$ cat src/rtl/pick_sum_referee_if.sv
// Player-facing bundle of the pick-to-sum referee: front-end controls in,
// board/status display signals out, plus an FSM state view for checkers.
interface pick_sum_referee_if #(
    parameter int PICKS = 5,
    parameter int NW    = 4
);
    // Handshake: enter_L is an active-low level from a synchronised button.
    // A low level seen in a TURN state is one press; move is sampled only on
    // that edge. The press completes when enter_L returns high (HOLD state).
    // newGame_L low at any edge clears the game and outranks enter_L.
    logic [NW-1:0]       move;
    logic                enter_L;
    logic                newGame_L;
    logic                turn;
    logic [PICKS*NW-1:0] p1_hist;
    logic [PICKS*NW-1:0] p2_hist;
    logic                invalid;
    logic                win_p1;
    logic                win_p2;
    logic                draw;
    logic [2:0]          state_dbg;

    modport master (
        output move, enter_L, newGame_L,
        input  turn, p1_hist, p2_hist, invalid, win_p1, win_p2, draw, state_dbg
    );

    modport slave (
        input  move, enter_L, newGame_L,
        output turn, p1_hist, p2_hist, invalid, win_p1, win_p2, draw, state_dbg
    );
endinterface

$ cat src/rtl/pick_sum_referee.sv
// Two-player pick-to-sum referee: arbitrates turns, rejects illegal picks,
// keeps each player's picks sorted and flags a TARGET triple or a draw.
module pick_sum_referee #(
    parameter int MAX_NUM = 9,
    parameter int TARGET  = 15,
    parameter int PICKS   = 5,
    parameter int NW      = 4
) (
    input  logic               clock,
    input  logic               reset_L,
    pick_sum_referee_if.slave  bus
);
    localparam int CW = $clog2(PICKS + 1);
    localparam int SW = NW + 2;
    localparam int TW = 1 << NW;

    typedef enum logic [2:0] {
        P1_TURN = 3'd0,
        P1_HOLD = 3'd1,
        P2_TURN = 3'd2,
        P2_HOLD = 3'd3,
        DONE    = 3'd4
    } state_t;

    state_t        state_q, state_d;
    logic [TW-1:0] taken_q, taken_d;
    logic [NW-1:0] h1_q [PICKS];
    logic [NW-1:0] h1_d [PICKS];
    logic [NW-1:0] h2_q [PICKS];
    logic [NW-1:0] h2_d [PICKS];
    logic [CW-1:0] cnt1_q, cnt1_d, cnt2_q, cnt2_d;
    logic          turn_q, turn_d;
    logic          invalid_q, invalid_d;
    logic          win1_q, win1_d, win2_q, win2_d;
    logic          draw_q, draw_d;

    // Press evaluation signals
    logic          press, mover, legal, win_new, draw_new, all_taken;
    logic [CW-1:0] cnt_m, cnt_o, pos;
    logic [NW-1:0] hist_m [PICKS];
    logic [NW-1:0] ins    [PICKS];
    logic [TW-1:0] taken_new;
    logic [SW-1:0] s;

    // FSM state register
    always_ff @(posedge clock or negedge reset_L) begin
        if (!reset_L) state_q <= P1_TURN;
        else          state_q <= state_d;
    end

    // FSM next-state: one press per low level, release hands over the turn
    always_comb begin
        state_d = state_q;
        if (!bus.newGame_L) begin
            state_d = P1_TURN;
        end else begin
            case (state_q)
                P1_TURN: if (!bus.enter_L) state_d = P1_HOLD;
                P2_TURN: if (!bus.enter_L) state_d = P2_HOLD;
                P1_HOLD, P2_HOLD: begin
                    if (bus.enter_L) begin
                        if (win1_q || win2_q || draw_q) state_d = DONE;
                        else if (turn_d)                state_d = P2_TURN;
                        else                            state_d = P1_TURN;
                    end
                end
                default: state_d = state_q;
            endcase
        end
    end

    // Move validation, sorted insertion and win/draw evaluation for a press
    always_comb begin
        press  = bus.newGame_L && !bus.enter_L &&
                 (state_q == P1_TURN || state_q == P2_TURN);
        mover  = (state_q == P2_TURN);
        cnt_m  = mover ? cnt2_q : cnt1_q;
        cnt_o  = mover ? cnt1_q : cnt2_q;
        hist_m = mover ? h2_q : h1_q;
        legal  = (bus.move >= NW'(1)) && (bus.move <= NW'(MAX_NUM)) &&
                 !taken_q[bus.move] && (cnt_m < CW'(PICKS));

        // Insert position = held (non-zero) entries smaller than the move
        pos = '0;
        for (int k = 0; k < PICKS; k++) begin
            if (hist_m[k] != '0 && hist_m[k] < bus.move) pos = pos + 1'b1;
        end
        ins[0] = (pos == '0) ? bus.move : hist_m[0];
        for (int k = 1; k < PICKS; k++) begin
            if (CW'(k) < pos)       ins[k] = hist_m[k];
            else if (CW'(k) == pos) ins[k] = bus.move;
            else                    ins[k] = hist_m[k-1];
        end

        // Any three distinct non-zero slots at full width, no wrap
        win_new = 1'b0;
        s       = '0;
        for (int i = 0; i < PICKS; i++) begin
            for (int j = i + 1; j < PICKS; j++) begin
                for (int k = j + 1; k < PICKS; k++) begin
                    s = SW'(ins[i]) + SW'(ins[j]) + SW'(ins[k]);
                    if (ins[i] != '0 && ins[j] != '0 && ins[k] != '0 &&
                        s == SW'(TARGET))
                        win_new = 1'b1;
                end
            end
        end

        taken_new           = taken_q;
        taken_new[bus.move] = 1'b1;
        all_taken           = &taken_new[MAX_NUM:1];
        draw_new            = !win_new && (all_taken || cnt_o == CW'(PICKS));
    end

    // Datapath next values: clear, accept/reject a press, flip turn on release
    always_comb begin
        taken_d   = taken_q;
        h1_d      = h1_q;
        h2_d      = h2_q;
        cnt1_d    = cnt1_q;
        cnt2_d    = cnt2_q;
        turn_d    = turn_q;
        invalid_d = invalid_q;
        win1_d    = win1_q;
        win2_d    = win2_q;
        draw_d    = draw_q;
        if (!bus.newGame_L) begin
            taken_d   = '0;
            for (int k = 0; k < PICKS; k++) begin
                h1_d[k] = '0;
                h2_d[k] = '0;
            end
            cnt1_d    = '0;
            cnt2_d    = '0;
            turn_d    = 1'b0;
            invalid_d = 1'b0;
            win1_d    = 1'b0;
            win2_d    = 1'b0;
            draw_d    = 1'b0;
        end else if (press) begin
            if (legal) begin
                taken_d   = taken_new;
                invalid_d = 1'b0;
                draw_d    = draw_new;
                if (mover) begin
                    h2_d   = ins;
                    cnt2_d = cnt2_q + 1'b1;
                    win2_d = win_new;
                end else begin
                    h1_d   = ins;
                    cnt1_d = cnt1_q + 1'b1;
                    win1_d = win_new;
                end
            end else begin
                invalid_d = 1'b1;
            end
        end else if ((state_q == P1_HOLD || state_q == P2_HOLD) && bus.enter_L) begin
            // A rejected press leaves the same player to move again
            turn_d = invalid_q ? turn_q : ~turn_q;
        end
    end

    // Datapath registers
    always_ff @(posedge clock or negedge reset_L) begin
        if (!reset_L) begin
            taken_q   <= '0;
            for (int k = 0; k < PICKS; k++) begin
                h1_q[k] <= '0;
                h2_q[k] <= '0;
            end
            cnt1_q    <= '0;
            cnt2_q    <= '0;
            turn_q    <= 1'b0;
            invalid_q <= 1'b0;
            win1_q    <= 1'b0;
            win2_q    <= 1'b0;
            draw_q    <= 1'b0;
        end else begin
            taken_q   <= taken_d;
            h1_q      <= h1_d;
            h2_q      <= h2_d;
            cnt1_q    <= cnt1_d;
            cnt2_q    <= cnt2_d;
            turn_q    <= turn_d;
            invalid_q <= invalid_d;
            win1_q    <= win1_d;
            win2_q    <= win2_d;
            draw_q    <= draw_d;
        end
    end

    // Outputs: straight from registers, histories packed slot k at [k*NW +: NW]
    always_comb begin
        bus.turn      = turn_q;
        bus.invalid   = invalid_q;
        bus.win_p1    = win1_q;
        bus.win_p2    = win2_q;
        bus.draw      = draw_q;
        bus.state_dbg = state_q;
        bus.p1_hist   = '0;
        bus.p2_hist   = '0;
        for (int k = 0; k < PICKS; k++) begin
            bus.p1_hist[k*NW +: NW] = h1_q[k];
            bus.p2_hist[k*NW +: NW] = h2_q[k];
        end
    end
endmodule

$ cat src/flat_wrapper.sv
// flat-port wrapper written by rule: the top's interface ports become plain ports
module pick_sum_referee_flat 
#(
    parameter int MAX_NUM = 9,
    parameter int TARGET  = 15,
    parameter int PICKS   = 5,
    parameter int NW      = 4
)
  (clock, reset_L, bus_move, bus_enter_L, bus_newGame_L, bus_turn, bus_p1_hist, bus_p2_hist, bus_invalid, bus_win_p1, bus_win_p2, bus_draw, bus_state_dbg);
  pick_sum_referee_if #(.PICKS(PICKS), .NW(NW)) bus_i ();
  input  logic clock;
  input  logic reset_L;
  input wire logic [$bits(bus_i.move)-1:0] bus_move;
  input wire logic [$bits(bus_i.enter_L)-1:0] bus_enter_L;
  input wire logic [$bits(bus_i.newGame_L)-1:0] bus_newGame_L;
  output wire logic [$bits(bus_i.turn)-1:0] bus_turn;
  output wire logic [$bits(bus_i.p1_hist)-1:0] bus_p1_hist;
  output wire logic [$bits(bus_i.p2_hist)-1:0] bus_p2_hist;
  output wire logic [$bits(bus_i.invalid)-1:0] bus_invalid;
  output wire logic [$bits(bus_i.win_p1)-1:0] bus_win_p1;
  output wire logic [$bits(bus_i.win_p2)-1:0] bus_win_p2;
  output wire logic [$bits(bus_i.draw)-1:0] bus_draw;
  output wire logic [$bits(bus_i.state_dbg)-1:0] bus_state_dbg;
  assign bus_i.move = bus_move;
  assign bus_i.enter_L = bus_enter_L;
  assign bus_i.newGame_L = bus_newGame_L;
  assign bus_turn = bus_i.turn;
  assign bus_p1_hist = bus_i.p1_hist;
  assign bus_p2_hist = bus_i.p2_hist;
  assign bus_invalid = bus_i.invalid;
  assign bus_win_p1 = bus_i.win_p1;
  assign bus_win_p2 = bus_i.win_p2;
  assign bus_draw = bus_i.draw;
  assign bus_state_dbg = bus_i.state_dbg;
  pick_sum_referee #(.MAX_NUM(MAX_NUM), .TARGET(TARGET), .PICKS(PICKS), .NW(NW)) u_core (.clock(clock), .reset_L(reset_L), .bus(bus_i));
endmodule
$ cat config.mk
export PLATFORM = asap7
export DESIGN_NAME = pick_sum_referee_flat
export DESIGN_NICKNAME = d
export VERILOG_FILES = /design/src/rtl/pick_sum_referee_if.sv /design/src/rtl/pick_sum_referee.sv /design/src/flat_wrapper.sv
export SDC_FILE = /design/constraint.sdc
export NUM_CORES = 1
export LEC_CHECK = 0
export BUFFER_PORTS_ARGS = -buffer_cell BUFx2_ASAP7_75t_R
export CORE_UTILIZATION = 40
export CORNER = TC
export DETAILED_ROUTE_END_ITERATION = 16
export PLACE_DENSITY = 0.66
export SLEW_MARGIN = 20
export SYNTH_ARGS = -nofsm -noshare
export SYNTH_HDL_FRONTEND = slang
export SYNTH_SLANG_ARGS = --single-unit
$ cat constraint.sdc
# times in ps, capacitances in fF
create_clock -name clock -period 1871 [get_ports clock]
set_input_delay 374.2 -clock clock [delete_from_list [all_inputs] [get_ports clock]]
set_output_delay 374.2 -clock clock [all_outputs]
set_load 2 [all_outputs]
After elaboration in Yosys (flattened, before gate mapping)
Index checks and enable logic that the tools add are counted.

storage, ports and cells
  output and inout port bits = 48
  ROM bits = 0
  RAM bits = 0
  word-level logic and storage cells = 223
  input bits = 8
  latch bits = 0
  memories kept = 0
  bits in registers = 70

cells by class
  $mul = 0
  div/mod/pow operators = 0
  shifts and indexed selects = 0
  eq/ne operators = 26
  mux-type cells = 75
  $add $sub $neg = 22
  bitwise operators = 2
  reduce and logical (&&, ||, !) cells = 65
  $lt $le $gt $ge = 14

operators with widths
  cell                                                                                  count
  20-bit 2-to-1 mux                                                                     9
  6-bit by 4-bit adder with 6-bit output                                                10
  6-bit by 4-bit equality test with 1-bit output (second input constant)                10
  3-bit 2-to-1 mux                                                                      19
  16-bit 2-to-1 mux                                                                     3
  4-bit nonzero test                                                                    10
  1-bit logical AND                                                                     39
  4-bit 2-to-1 mux                                                                      9
  1-bit 2-to-1 mux                                                                      31
  4-bit by 4-bit adder with 5-bit output                                                6
  4-bit < comparator                                                                    5
  16-bit bitwise OR                                                                     1
  3-bit by 1-bit adder with 3-bit output (second input constant)                        5
  3-bit inequality test (second input constant)                                         3
  3-bit case mux with 3 select lines                                                    1
  9-bit AND reduction                                                                   1
  4-bit by 1-bit greater-or-equal comparator with 1-bit output (second input constant)  2
  2-bit by 3-bit equality test with 1-bit output (first input constant)                 2
  3-bit by 2-bit equality test with 1-bit output (second input constant)                2
  3-bit logical NOT                                                                     2
  2-bit by 3-bit < comparator with 1-bit output (first input constant)                  2
  2-bit by 1-bit inequality test with 1-bit output (second input constant)              3
  3-bit AND reduction                                                                   2
  1-bit logical OR                                                                      5
  20 further kinds                                                                      22

Logic depth before layout (Yosys ltp)
Gate-level depths: netlist of run 1.

  depth after elaboration = 35
  depth in mapped cells = 29

Least setup slack after synthesis of run 1
OpenSTA, ideal clock, no wires.

  path type = input-to-reg
  start point = input port bus_move[3]
  end point = register u_core.draw_q, in the netlist u_core.bus.draw
  buffers on the path = 3
  setup slack = 665.0 ps
  stages = 24
  data arrival time = 1,177.6 ps
  required time = 1,842.6 ps
  cells stage by stage = BUFx2 -> OR4x1 -> AND4x1 -> OR5x1 -> OA211x2 -> BUFx2 -> OA211x2 -> OA21x2 -> INVx3 -> FAx1 -> INVx1 -> AO21x1 -> BUFx3 -> AOI21x1 -> INVx1 -> FAx1 -> FAx1 -> FAx1 -> XNOR2x2 -> AND3x1 -> AND4x1 -> AO211x2 -> OR4x1 -> OAI22x1

on the way
  longest elaborated chain between the ends = 33
  elaborated cells on any way between the ends = 127
  classes of those cells = 20 x add/sub; 13 x order compare; 15 x eq/ne; 31 x mux; 1 x bitwise; 47 x reduce/logical

RTL lines
  element                                                      RTL line                 RTL
  start: declaration                                           flat_wrapper.sv:13       input wire logic [$bits(bus_i.move)-1:0] bus_move;
  branches (longest 33 deep; another with 4-bit < comparator)  --
  end signal: assignment                                       pick_sum_referee.sv:188  draw_q <= draw_d;
  end: declaration                                             pick_sum_referee.sv:35   logic draw_q, draw_d;

Parallel ways; which one is timed is not known. The select of a mux whose other input is x is not followed.
A chain may end at the register's enable or synchronous reset.

Worst setup path in the final report of run 1
  start point = input port bus_move[3]
  end point = register u_core.win1_q, in the netlist u_core.bus.win_p1

on the way
  longest elaborated chain between the ends = 32
  elaborated cells on any way between the ends = 118
  classes of those cells = 20 x add/sub; 11 x order compare; 15 x eq/ne; 30 x mux; 42 x reduce/logical

RTL lines
  element                                                      RTL line                 RTL
  branches (longest 32 deep; another with 4-bit < comparator)  --
  end signal: assignment                                       pick_sum_referee.sv:186  win1_q <= win1_d;
  end: declaration                                             pick_sum_referee.sv:34   logic win1_q, win1_d, win2_q, win2_d;

Parallel ways; which one is timed is not known. The select of a mux whose other input is x is not followed.

==> results of run 1 <==
-- worst register-to-register path, stage by stage (launching register included) --
cell and delay, ps:
DFFASRHQNx1_ASAP7_75t_R 57, BUFx3_ASAP7_75t_R 55, INVx2_ASAP7_75t_R 118, NAND2x1_ASAP7_75t_R 149
AO221x1_ASAP7_75t_R 60, AO221x1_ASAP7_75t_R 54, AO211x2_ASAP7_75t_R 68, OA211x2_ASAP7_75t_R 45
OA21x2_ASAP7_75t_R 30, INVx3_ASAP7_75t_R 14, FAx1_ASAP7_75t_R 170, INVx1_ASAP7_75t_R 32
AO21x1_ASAP7_75t_R 44, AOI21x1_ASAP7_75t_R 33, INVx1_ASAP7_75t_R 43, FAx1_ASAP7_75t_R 39
FAx1_ASAP7_75t_R 38, FAx1_ASAP7_75t_R 84, XNOR2x2_ASAP7_75t_R 40, AND3x1_ASAP7_75t_R 23
AND4x1_ASAP7_75t_R 33, AO211x2_ASAP7_75t_R 25, OR4x1_ASAP7_75t_R 27, AO22x2_ASAP7_75t_R 29
-- synthesized netlist by cell type, drive strengths merged (2+ instances only) --
| library cell | n |
|---|---|
| OA21 | 42 |
| AOI22 | 2 |
| AOI211 | 14 |
| OAI22 | 29 |
| DFFASRHQN | 63 |
| AOI221 | 2 |
| NOR2 | 21 |
| FA | 15 |
| OR4 | 45 |
| NAND2 | 41 |
| MAJ | 2 |
| BUF | 78 |
| AO32 | 10 |
| AND4 | 59 |
| OAI21 | 6 |
| AO211 | 22 |
| AOI21 | 19 |
| OR2 | 13 |
| INV | 86 |
| XOR2 | 6 |
| OR5 | 5 |
| OA211 | 32 |
| OR3 | 43 |
| AND2 | 35 |
| NAND3 | 6 |
| OA31 | 11 |
| XNOR2 | 42 |
| AND3 | 43 |
| AND5 | 8 |
| AO221 | 17 |
| AO21 | 68 |
| AO22 | 20 |
-- sequential cells by signal, summed over array words and instances, names as in the netlist --
signal,count
u_core.taken_q,9
u_core.bus.turn,1
u_core.bus.win_p1,1
u_core.cnt2_q,3
u_core.bus.p1_hist,20
u_core.cnt1_q,3
u_core.bus.win_p2,1
u_core.bus.state_dbg,3
u_core.bus.p2_hist,20
u_core.bus.invalid,1
u_core.bus.draw,1
-- area by class of cell --
class                      count  area share (%)
clock buffer                  13            1.21
clock inverter                 3           0.240
inverter                      86            3.17
multi-input combinational    682            66.1
sequential                    63            19.7
tap                          124            2.98
tie                           63            2.27
timing repair buffer          62            4.29
-- power by group --
part           total [mW]  internal, mW  switching (mW)  leakage [nW]
clock              0.0313        0.0150          0.0163          2.18
sequential         0.0323        0.0287         0.00366          9.05
combinational       0.520         0.248           0.272          81.9
-- per-stage QoR --
stage	area, um^2	total power, mW	std cells
2_1_floorplan	117	0.500	972
3_3_place_gp	119	0.542	1076
3_5_place_dp	119	0.543	1076
4_1_cts	120	0.576	1092
5_1_grt	121	0.600	1096
6_report	121	0.584	1096
-- final timing paths --
| check | from | endpoint | slack, ps | cells after the start |
|---|---|---|---|---|
| worst max-delay path | bus_move[3] | u_core.bus.win_p1 | 359 | 23 |
| worst min-delay path | u_core.cnt1_q[2] | u_core.cnt1_q[2] | 62 | 1 |
| worst max register to register | u_core.bus.state_dbg[1] | u_core.bus.win_p1 | 547 | 23 |
| worst min register to register | u_core.cnt1_q[2] | u_core.cnt1_q[2] | 62 | 1 |
| max in group asynchronous | reset_L | u_core.bus.p1_hist[6] | 1453 | 4 |
| min in group asynchronous | reset_L | u_core.bus.p2_hist[16] | 311 | 2 |
-- metal layers --
metal  up-vias  GRT usage [%]
M1        3421              -
M2        5540           26.6
M3         947           20.7
M4          90           2.85
M5           4           2.34
M6           0              0
M7           -              0
-- cells in the final DEF, fill, tap and decap left out, types with 11 or more instances in the layout --
cell and count:
AND2x2_ASAP7_75t_R 34, AND3x1_ASAP7_75t_R 43, AND4x1_ASAP7_75t_R 58, AO211x2_ASAP7_75t_R 22
AO21x1_ASAP7_75t_R 67, AO221x1_ASAP7_75t_R 17, AO22x1_ASAP7_75t_R 17, AOI211x1_ASAP7_75t_R 14
AOI21x1_ASAP7_75t_R 19, BUFx2_ASAP7_75t_R 57, DFFASRHQNx1_ASAP7_75t_R 63, FAx1_ASAP7_75t_R 15
INVx1_ASAP7_75t_R 83, NAND2x1_ASAP7_75t_R 40, NOR2x1_ASAP7_75t_R 21, OA211x2_ASAP7_75t_R 32
OA21x2_ASAP7_75t_R 42, OA31x2_ASAP7_75t_R 11, OAI22x1_ASAP7_75t_R 29, OR2x2_ASAP7_75t_R 13
OR3x1_ASAP7_75t_R 43, OR4x1_ASAP7_75t_R 45, TIEHIx1_ASAP7_75t_R 63, XNOR2x2_ASAP7_75t_R 42
-- logic make-up after synthesis --
family,after synthesis,synth area share (%)
compound gates,297,33.8
xor+xnor,48,6.74
fa+ha+maj,17,2.91
buf+inv,164,8.85
flops,63,20.9
other cells,1,0.0383
simple gates,320,26.7
==> impl_summary.log, run 1 <==
[metrics] outcome: finished clean
[metrics] Fmax achieved: 0.661 GHz
[metrics] worst-path maximum fanout: 29
[metrics] data required time of the critical path: 1918 ps
[metrics] Final Hold Vio Count: 0
[metrics] initial core utilization: 40.5%
[metrics] CP arrival: 1559 ps
[metrics] number of buffers inserted to repair setup after CTS: 0
[metrics] count of endpoints failing setup in the final report: 0
[metrics] largest stage delay on the critical path: 169 ps
[metrics] Synth area leader: DFFASRHQNx1_ASAP7_75t_R
[metrics] vias: 10002
[metrics] instance count of the mapped netlist: 910
[metrics] clk buf depth: 2
[metrics] share of layout cells above drive strength 1: 30.3%
[metrics] share of the core filled with cells: 43.0%
[metrics] fill cell instance count of the final layout: 1418
[metrics] CTS clock-pin slew for the worst setup and hold paths: 23 ps
[metrics] total length of routed M3 wires: 1570 um
[metrics] critical path launch point type: primary input
[metrics] post-route fraction of the period consumed by the critical path: 80.8%
[metrics] sequential standard cell area: 23.9 um^2
[metrics] slowest stage cell on the critical path: FAx1_ASAP7_75t_R
[metrics] post-route minimum period: 1512 ps
[metrics] Avg WL per Cell: 3.01 um
[metrics] number of maximum-capacitance constraint violations: 0
[metrics] buffers plus inverters on the worst setup path: 5
[metrics] Post-Place Setup Slack: 321 ps
[metrics] wire length of the first global-routing pass: 4820 um
[metrics] number of nets with antenna violations after detailed routing: 0
[metrics] fraction of post-synthesis cell area in the top cell type by area: 20.9%
[metrics] largest delay contributor family on the critical path: compound AO/OA/AOI/OAI gates
[metrics] Sum Neg Setup Slack: 0 ps
[metrics] power density over the cells: 4810 nW/um^2
[metrics] Top Layer Used: M6
[metrics] synth warn: 1
[metrics] Max VDD drop: 1.91 mV
[metrics] M4 WL post-DR: 473 um
[metrics] cell seen most often among critical-path stages: FAx1_ASAP7_75t_R
[metrics] RSZ-0062 raised after global routing: false
[metrics] kind of end point of the critical path: register
[metrics] site row count: 62
[metrics] number of pins with negative max-slew slack in the final report: 0
[metrics] Avg Vias per Cell: 9.13
[metrics] top-level I/O count: 56
[metrics] number of clock buffers inserted by TritonCTS: 9
[metrics] CTS sink cnt: 63
[metrics] Die Height: 18.9 um
[metrics] die outline width: 18.9 um
[metrics] summed instance area of the synthesized netlist: 114 um^2
[metrics] pin count of the biggest net entering global routing: 64
[metrics] via count of the first global-routing pass: 8182
[metrics] syn avg cell area: 0.126 um^2
[metrics] share of synthesized area occupied by flip-flops and latches: 20.9%
[metrics] Final Hold Slack: 61.8 ps
[metrics] worst max-slew margin expressed relative to the limit: 22.4%
[metrics] area delta synth->final: 6.15%
[metrics] Post-synth ARST share: 100%
[metrics] Routed M2 length: 1170 um
[metrics] number of nets in the layout: 990
[metrics] flops & latches, synth: 63
[metrics] cells traversed along the worst timing path: BUFx2 > INVx1 > OA211x2 > OR4x1 > NAND3x1 > OA211x2 > OA211x2 > OA21x2 > INVx3 > FAx1 > INVx1 > AO21x1 > AOI21x1 > INVx1 > FAx1 > FAx1 > FAx1 > XNOR2x2 > AND3x1 > AND4x1 > AO211x2 > OR4x1 > AO22x2
[metrics] DP HPWL: 2420 um
[metrics] antenna cell count: 0
[metrics] class of the tightest hold or removal check: reg2reg
[metrics] actual transition at the worst max-transition pin: 248 ps
[metrics] buffers added on ports: 55
[metrics] global route overflow: 0
[metrics] DRC viols: 0
[metrics] CTS H-tree lvls: 3
[metrics] number of iterations in the first detailed-routing pass: 4
[metrics] leakage: 93.1 nW
[metrics] kind of critical path: in2reg
[metrics] clock insertion delay at the later pin of the skew report: 66 ps
[metrics] global router's overall resource usage: 10.8%
[metrics] buffer cell driving the clock tree root: BUFx4_ASAP7_75t_R
[metrics] number of DRC markers in iteration 0: 430
[metrics] WL final: 3300 um
[metrics] weighted congestion at the end of routability-driven global placement: 0.619
[metrics] largest cells by area after synthesis: DFFASRHQNx1_ASAP7_75t_R (21%), XNOR2x2_ASAP7_75t_R (5.9%), AND4x1_ASAP7_75t_R (5.2%), AO21x1_ASAP7_75t_R (5.1%), AO211x2_ASAP7_75t_R (4.5%)
[metrics] cts-stage hold buffer count: 0
[metrics] setup slack of the critical path after layout: 359 ps
[metrics] setup skew after layout: 5.46 ps
[metrics] number of distinct library cells after synthesis: 48
[metrics] TritonCTS clock tree: done
[metrics] area of the die: 357 um^2
[metrics] top flip-flop cell by instance count after synthesis: DFFASRHQNx1_ASAP7_75t_R
[metrics] standard cell core area: 282 um^2
[metrics] area taken by multi-input logic gates: 80.2 um^2
[metrics] number of gates resized after cts: 0
Power figures use the tool's default switching activity.
==> run 2: changes to the inputs <==
Clock period 1871 ps to 1510 ps, I/O delays scaled along.
==> run 2 against run 1 <==
Via count down 0.72%; sequential power grew 24%; largest cell class unchanged; critical endpoint unchanged; wire length is 1.2% higher; first-iteration DRC count decreased by 36%; clock-buffer cell count fell by 3; global-route usage increased by 0.23 points; largest power group unchanged; cell area grew 0.11%; sequential share of layout area is essentially flat; die area did not move; highest routed layer unchanged; cell count increased by 0.36%.
==> impl_summary.log, run 2 (synthesis gave the netlist of run 1 again) <==
[metrics] post-route minimum period: 1291 ps
[metrics] buffers added on ports: 55
[metrics] slack of the worst reg-to-reg path: 330 ps
[metrics] proportion of power drawn by flip-flops and latches: 5.6%
[metrics] global route overflow: 0
[metrics] sequential standard cell area: 23.9 um^2
[metrics] via count of the first global-routing pass: 8514
[metrics] total net switching power: 364 uW
[metrics] vias: 9930
[metrics] outcome: finished clean
[metrics] clk buf depth: 2
[metrics] Internal Dissipation: 356 uW
[metrics] critical path launch point type: primary input
[metrics] slowest stage cell on the critical path: OA211x2_ASAP7_75t_R
[metrics] endpoint of the lowest-slack register-to-register path: u_core.bus.win_p1
[metrics] DRC viols: 0
[metrics] Die Height: 18.9 um
[metrics] number of buffers inserted to repair setup after CTS: 0
[metrics] Avg WL per Cell: 3.04 um
[metrics] instance count along the most critical hold path: 1
[metrics] share of power burned in the clock network: 4.8%
[metrics] number of nets in the layout: 994
[metrics] buffers plus inverters on the worst setup path: 5
[metrics] fraction of power consumed by combinational cells: 89.6%
[metrics] share of layout cells above drive strength 1: 30.6%
[metrics] startpoint of the most critical hold path: u_core.bus.p2_hist[14]
[metrics] number of cells traversed by the worst register-to-register path: 22
[metrics] worst flop-to-flop path startpoint: u_core.bus.state_dbg[2]
[metrics] CTS clock-pin slew for the worst setup and hold paths: 23 ps
[metrics] cell seen most often among critical-path stages: FAx1_ASAP7_75t_R
[metrics] antenna cell count: 0
[metrics] power density over the cells: 5930 nW/um^2
[metrics] number of iterations in the first detailed-routing pass: 4
[metrics] Hold Path End: u_core.bus.p2_hist[14]
[metrics] top-level I/O count: 56
[metrics] number of nets with antenna violations after detailed routing: 0
[metrics] CP arrival: 1339 ps
[metrics] area delta synth->final: 6.26%
[metrics] Avg Vias per Cell: 9.03
[metrics] global router's overall resource usage: 11.0%
[metrics] setup slack of the critical path after layout: 219 ps
[metrics] cell area after layout: 121 um^2
[metrics] CTS sink cnt: 63
[metrics] number of gates resized after cts: 0
[metrics] actual transition at the worst max-transition pin: 211 ps
[metrics] RSZ-0062 raised after global routing: false
[metrics] TritonCTS clock tree: done
[metrics] count of endpoints failing setup in the final report: 0
[metrics] number of clock buffers inserted by TritonCTS: 9
[metrics] die outline width: 18.9 um
[metrics] clock insertion delay at the later pin of the skew report: 66 ps
[metrics] wire length of the first global-routing pass: 4910 um
[metrics] buffer cell driving the clock tree root: BUFx4_ASAP7_75t_R
[metrics] number of maximum-capacitance constraint violations: 0
[metrics] kind of end point of the critical path: register
[metrics] weighted congestion at the end of routability-driven global placement: 0.613
[metrics] number of DRC markers in iteration 0: 276
[metrics] leakage: 93.4 nW
[metrics] most common cell after layout, fill and taps aside: INVx1_ASAP7_75t_R
[metrics] setup skew after layout: 4.44 ps
[metrics] commonest cells after routing, fill and taps aside: INVx1_ASAP7_75t_R (83), AO21x1_ASAP7_75t_R (67), DFFASRHQNx1_ASAP7_75t_R (63), TIEHIx1_ASAP7_75t_R (63), AND4x1_ASAP7_75t_R (58)
[metrics] cts-stage hold buffer count: 0
[metrics] initial core utilization: 40.5%
[metrics] WL final: 3340 um
[metrics] Sum Neg Setup Slack: 0 ps
[metrics] class of the tightest hold or removal check: reg2reg
[metrics] area of the die: 357 um^2
[metrics] DP HPWL: 2450 um
[metrics] data required time of the critical path: 1557 ps
[metrics] CTS H-tree lvls: 3
[metrics] worst max-slew margin expressed relative to the limit: 34.0%
[metrics] largest delay contributor family on the critical path: compound AO/OA/AOI/OAI gates
[metrics] kind of critical path: in2reg
[metrics] largest stage delay on the critical path: 91 ps
[metrics] Fmax achieved: 0.775 GHz
[metrics] post-route fraction of the period consumed by the critical path: 85.5%
[metrics] site row count: 62
[metrics] Final Hold Vio Count: 0
[metrics] pin count of the biggest net entering global routing: 64
[metrics] number of pins with negative max-slew slack in the final report: 0
[metrics] Max VDD drop: 2.75 mV
[metrics] area taken by multi-input logic gates: 80.2 um^2
[metrics] worst-path maximum fanout: 21
[metrics] cells traversed along the worst timing path: BUFx2 > INVx1 > OA31x2 > AO22x2 > AOI211x1 > OA211x2 > OA211x2 > OA21x2 > INVx3 > FAx1 > INVx1 > AO21x1 > AOI21x1 > INVx1 > FAx1 > FAx1 > FAx1 > XNOR2x2 > AND3x1 > AND4x1 > AO211x2 > OR4x1 > AO22x2
[metrics] dpl cell area: 119 um^2
[metrics] standard cell core area: 282 um^2
[metrics] Post-Place Setup Slack: 174 ps
[metrics] fraction of power spent switching nets: 50.6%
[metrics] fill cell instance count of the final layout: 1423
-- run 2: changes by cell type in the layout (fill, tap and decap cells not counted) --
cell                previous run  this run
BUFx3_ASAP7_75t_R              3         7
BUFx10_ASAP7_75t_R             2         0
INVx3_ASAP7_75t_R              1         3
BUFx2_ASAP7_75t_R             57        56
INVx6_ASAP7_75t_R              0         1
-- run 2: layout make-up --
| class | instances | share of cell area [%] |
|---|---|---|
| Multi-Input combinational cell | 682 | 66.1 |
| Sequential cell | 63 | 19.7 |
| Timing Repair Buffer | 66 | 4.57 |
| Inverter | 86 | 3.17 |
| Tap cell | 124 | 2.98 |
| Tie cell | 63 | 2.27 |
| Clock buffer | 10 | 0.816 |
| Clock inverter | 6 | 0.456 |
-- run 2: routing by layer --
layer  up-vias  global-route usage, %  routed length [um]
M7           -                      0                   0
M6           0                      0                   1
M5           2                   2.56                  94
M4          80                   3.53                 501
M3         929                   21.9                1610
M2        5490                   25.5                1130
M1        3429                      -                   -
-- run 2: worst register-to-register path, stage delays in order, from the launching register on --
cell                     delay [ps]
DFFASRHQNx1_ASAP7_75t_R          93
AND2x4_ASAP7_75t_R               56
NAND2x1_ASAP7_75t_R             145
AO21x1_ASAP7_75t_R               54
AOI211x1_ASAP7_75t_R             36
OA211x2_ASAP7_75t_R              92
OA211x2_ASAP7_75t_R              55
OA21x2_ASAP7_75t_R               33
INVx3_ASAP7_75t_R                16
FAx1_ASAP7_75t_R                 89
INVx1_ASAP7_75t_R                32
AO21x1_ASAP7_75t_R               45
AOI21x1_ASAP7_75t_R              36
INVx1_ASAP7_75t_R                46
FAx1_ASAP7_75t_R                 40
FAx1_ASAP7_75t_R                 38
FAx1_ASAP7_75t_R                 81
XNOR2x2_ASAP7_75t_R              39
AND3x1_ASAP7_75t_R               23
AND4x1_ASAP7_75t_R               32
AO211x2_ASAP7_75t_R              25
OR4x1_ASAP7_75t_R                28
AO22x2_ASAP7_75t_R               29
-- run 2: worst max path at each step --
stage	from	to	slack, ps	cells past startpoint
2_1_floorplan	bus_move[3]	u_core.bus.draw	376	24
3_3_place_gp	bus_move[2]	u_core.bus.draw	194	23
3_5_place_dp	bus_move[2]	u_core.bus.win_p1	174	23
4_1_cts	bus_move[2]	u_core.bus.win_p1	243	23
5_1_grt	bus_move[2]	u_core.bus.win_p1	197	23
6_report	bus_move[2]	u_core.bus.win_p1	219	23
-- run 2: power groups by stage --
stage | Clock (mW) | Combinational [mW] | Sequential (mW)
6_report | 0.0349 | 0.645 | 0.0400
5_1_grt | 0.0370 | 0.666 | 0.0402
4_1_cts | 0.0353 | 0.637 | 0.0399
3_5_place_dp | 0 | 0.634 | 0.0409
3_3_place_gp | 0 | 0.635 | 0.0409
2_1_floorplan | 0 | 0.580 | 0.0398
-- run 2: per-stage QoR --
stage          hold slack [ps]  cells  utilization (%)  power [mW]
4_1_cts                   61.2   1098             42.8       0.712
3_3_place_gp              61.2   1080             42.2       0.676
6_report                  61.4   1100             43.1       0.720
3_5_place_dp              61.7   1082             42.3       0.675
5_1_grt                   62.4   1100             43.1       0.743
2_1_floorplan             58.5    972                -       0.619
==> run 3: changes to the inputs <==
Settings changed: CORE_ASPECT_RATIO set to 1.5, CORE_MARGIN set to 1.
==> run 3 against run 2 <==
Largest power group unchanged; power rose by 0.82%; clock skew rose by 1.0 ps; global-route usage grew 0.38 points; fmax rose by 1.3%; combinational power about the same; critical path depth is 1 higher; first-iteration DRC count fell by 33%; setup slack improved by 17 ps; worst hold slack lost 0.33 ps; wire length increased by 3.1%; largest cell class unchanged; register-to-register slack improved by 61 ps.
==> impl_summary.log, run 3 (synthesis gave the netlist of run 1 again) <==
[metrics] Avg Vias per Cell: 8.76
[metrics] number of maximum-capacitance constraint violations: 0
[metrics] DP HPWL: 2640 um
[metrics] slowest stage cell on the critical path: FAx1_ASAP7_75t_R
[metrics] post-route minimum period: 1274 ps
[metrics] pin count of the biggest net entering global routing: 64
[metrics] data required time of the critical path: 1558 ps
[metrics] count of endpoints failing setup in the final report: 0
[metrics] CTS sink cnt: 63
[metrics] area of the die: 359 um^2
[metrics] startpoint of the most critical hold path: u_core.cnt1_q[2]
[metrics] die outline width: 15.8 um
[metrics] power density over the cells: 5930 nW/um^2
[metrics] kind of critical path: in2reg
[metrics] slack of the worst reg-to-reg path: 391 ps
[metrics] buffers added on ports: 55
[metrics] share of layout cells above drive strength 1: 30.6%
[metrics] WL final: 3450 um
[metrics] initial core utilization: 40.4%
[metrics] Hold Path End: u_core.cnt1_q[2]
[metrics] number of cells traversed by the worst register-to-register path: 22
[metrics] weighted congestion at the end of routability-driven global placement: 0.616
[metrics] worst flop-to-flop path startpoint: u_core.bus.state_dbg[2]
[metrics] endpoint of the lowest-slack register-to-register path: u_core.bus.win_p1
[metrics] TritonCTS clock tree: done
[metrics] DRC viols: 0
[metrics] cells traversed along the worst timing path: BUFx2 > INVx1 > BUFx3 > OA211x2 > OR4x1 > AND5x1 > AO211x2 > OA211x2 > OA21x2 > INVx3 > FAx1 > INVx1 > AO21x1 > AOI21x1 > INVx1 > FAx1 > FAx1 > FAx1 > XNOR2x2 > AND3x1 > AND4x1 > AO211x2 > OR4x1 > AO22x2
[metrics] commonest cells after routing, fill and taps aside: INVx1_ASAP7_75t_R (83), AO21x1_ASAP7_75t_R (67), DFFASRHQNx1_ASAP7_75t_R (63), TIEHIx1_ASAP7_75t_R (63), AND4x1_ASAP7_75t_R (58)
[metrics] buffer cell driving the clock tree root: BUFx4_ASAP7_75t_R
[metrics] CTS clock-pin slew for the worst setup and hold paths: 22 ps
[metrics] Fmax achieved: 0.785 GHz
[metrics] number of gates resized after cts: 0
[metrics] cell seen most often among critical-path stages: FAx1_ASAP7_75t_R
[metrics] buffers plus inverters on the worst setup path: 6
[metrics] number of buffers inserted to repair setup after CTS: 0
[metrics] post-route fraction of the period consumed by the critical path: 84.4%
[metrics] number of DRC markers in iteration 0: 184
[metrics] number of pins with negative max-slew slack in the final report: 0
[metrics] worst-path maximum fanout: 29
[metrics] Die Height: 22.7 um
[metrics] most common cell after layout, fill and taps aside: INVx1_ASAP7_75t_R
[metrics] via count of the first global-routing pass: 8451
[metrics] leakage: 94.6 nW
[metrics] antenna cell count: 0
[metrics] site row count: 76
[metrics] global router's overall resource usage: 11.4%
[metrics] number of iterations in the first detailed-routing pass: 4
[metrics] critical path launch point type: primary input
[metrics] global route overflow: 0
[metrics] Sum Neg Setup Slack: 0 ps
[metrics] cts-stage hold buffer count: 0
[metrics] worst max-slew margin expressed relative to the limit: 29.7%
[metrics] Final Hold Vio Count: 0
[metrics] top-level I/O count: 56
[metrics] instance count along the most critical hold path: 1
[metrics] area delta synth->final: 7.18%
[metrics] largest delay contributor family on the critical path: compound AO/OA/AOI/OAI gates
[metrics] largest stage delay on the critical path: 86 ps
[metrics] vias: 9879
[metrics] standard cell core area: 283 um^2
[metrics] number of nets in the layout: 994
[metrics] number of nets with antenna violations after detailed routing: 0
[metrics] Avg WL per Cell: 3.05 um
[metrics] wire length of the first global-routing pass: 4960 um
[metrics] CTS H-tree lvls: 3
[metrics] class of the tightest hold or removal check: reg2reg
[metrics] Crit path depth: 24
[metrics] Max VDD drop: 1.94 mV
[metrics] setup skew after layout: 5.46 ps
[metrics] number of clock buffers inserted by TritonCTS: 9
[metrics] setup slack of the critical path after layout: 236 ps
[metrics] kind of end point of the critical path: register
[metrics] actual transition at the worst max-transition pin: 225 ps
[metrics] CP arrival: 1323 ps
[metrics] Post-Place Setup Slack: 176 ps
[metrics] RSZ-0062 raised after global routing: false
[metrics] clk buf depth: 2
[metrics] clock insertion delay at the later pin of the skew report: 67 ps
[metrics] outcome: finished clean
==> run 3: cell type report <==
type	instances	area, um^2
Fill cell	1483	160
Multi-Input combinational cell	682	80.2
Sequential cell	63	23.9
Timing Repair Buffer	66	5.55
Tap cell	152	4.43
Inverter	86	3.85
Tie cell	63	2.76
Clock buffer	11	1.30
Clock inverter	5	0.481
==> run 3: worst register-to-register path, delay by kind of cell, from the launching register on <==
family	cells	stage delay, ps
buffers and inverters	3	89
flip-flops	1	92
XOR/XNOR	1	40
AND/OR/NAND/NOR	5	257
adder cells (fa/ha/maj)	4	244
AO/OA/AOI/OAI	9	380
==> run 3: stage by stage <==
step	cells	area (um^2)	power [mW]	util, %	hold WS (ps)
floorplan	972	117	0.619	-	58.5
global placement	1108	120	0.679	42.4	61.5
detailed placement	1108	120	0.678	42.4	61.7
CTS	1124	122	0.719	43.0	61.0
global route	1128	122	0.746	43.3	62.6
finish	1128	122	0.726	43.3	61.0
==> run 3: how the worst max path moves through the flow <==
| stage | start | to | slack, ps |
|---|---|---|---|
| global placement | bus_move[3] | u_core.bus.win_p1 | 186 |
| detailed placement | bus_move[3] | u_core.bus.win_p1 | 176 |
| finish | bus_move[3] | u_core.bus.win_p1 | 236 |
| floorplan | bus_move[3] | u_core.bus.draw | 376 |
| CTS | bus_move[3] | u_core.bus.win_p1 | 244 |
| global route | bus_move[3] | u_core.bus.win_p1 | 202 |
==> run 3: routing by layer <==
metal,wire [um],global-route usage [%],up-vias
M3,1940,27.0,744
M5,153,3.58,0
M2,1060,22.0,5586
M7,0,0,-
M1,-,-,3430
M6,0,0,0
M4,285,1.94,119
==> run 3: power by group <==
part / total, mW / internal (mW) / switching [mW]
clock network: 0.0387 / 0.0175 / 0.0211
registers: 0.0401 / 0.0355 / 0.00460
logic: 0.648 / 0.307 / 0.341
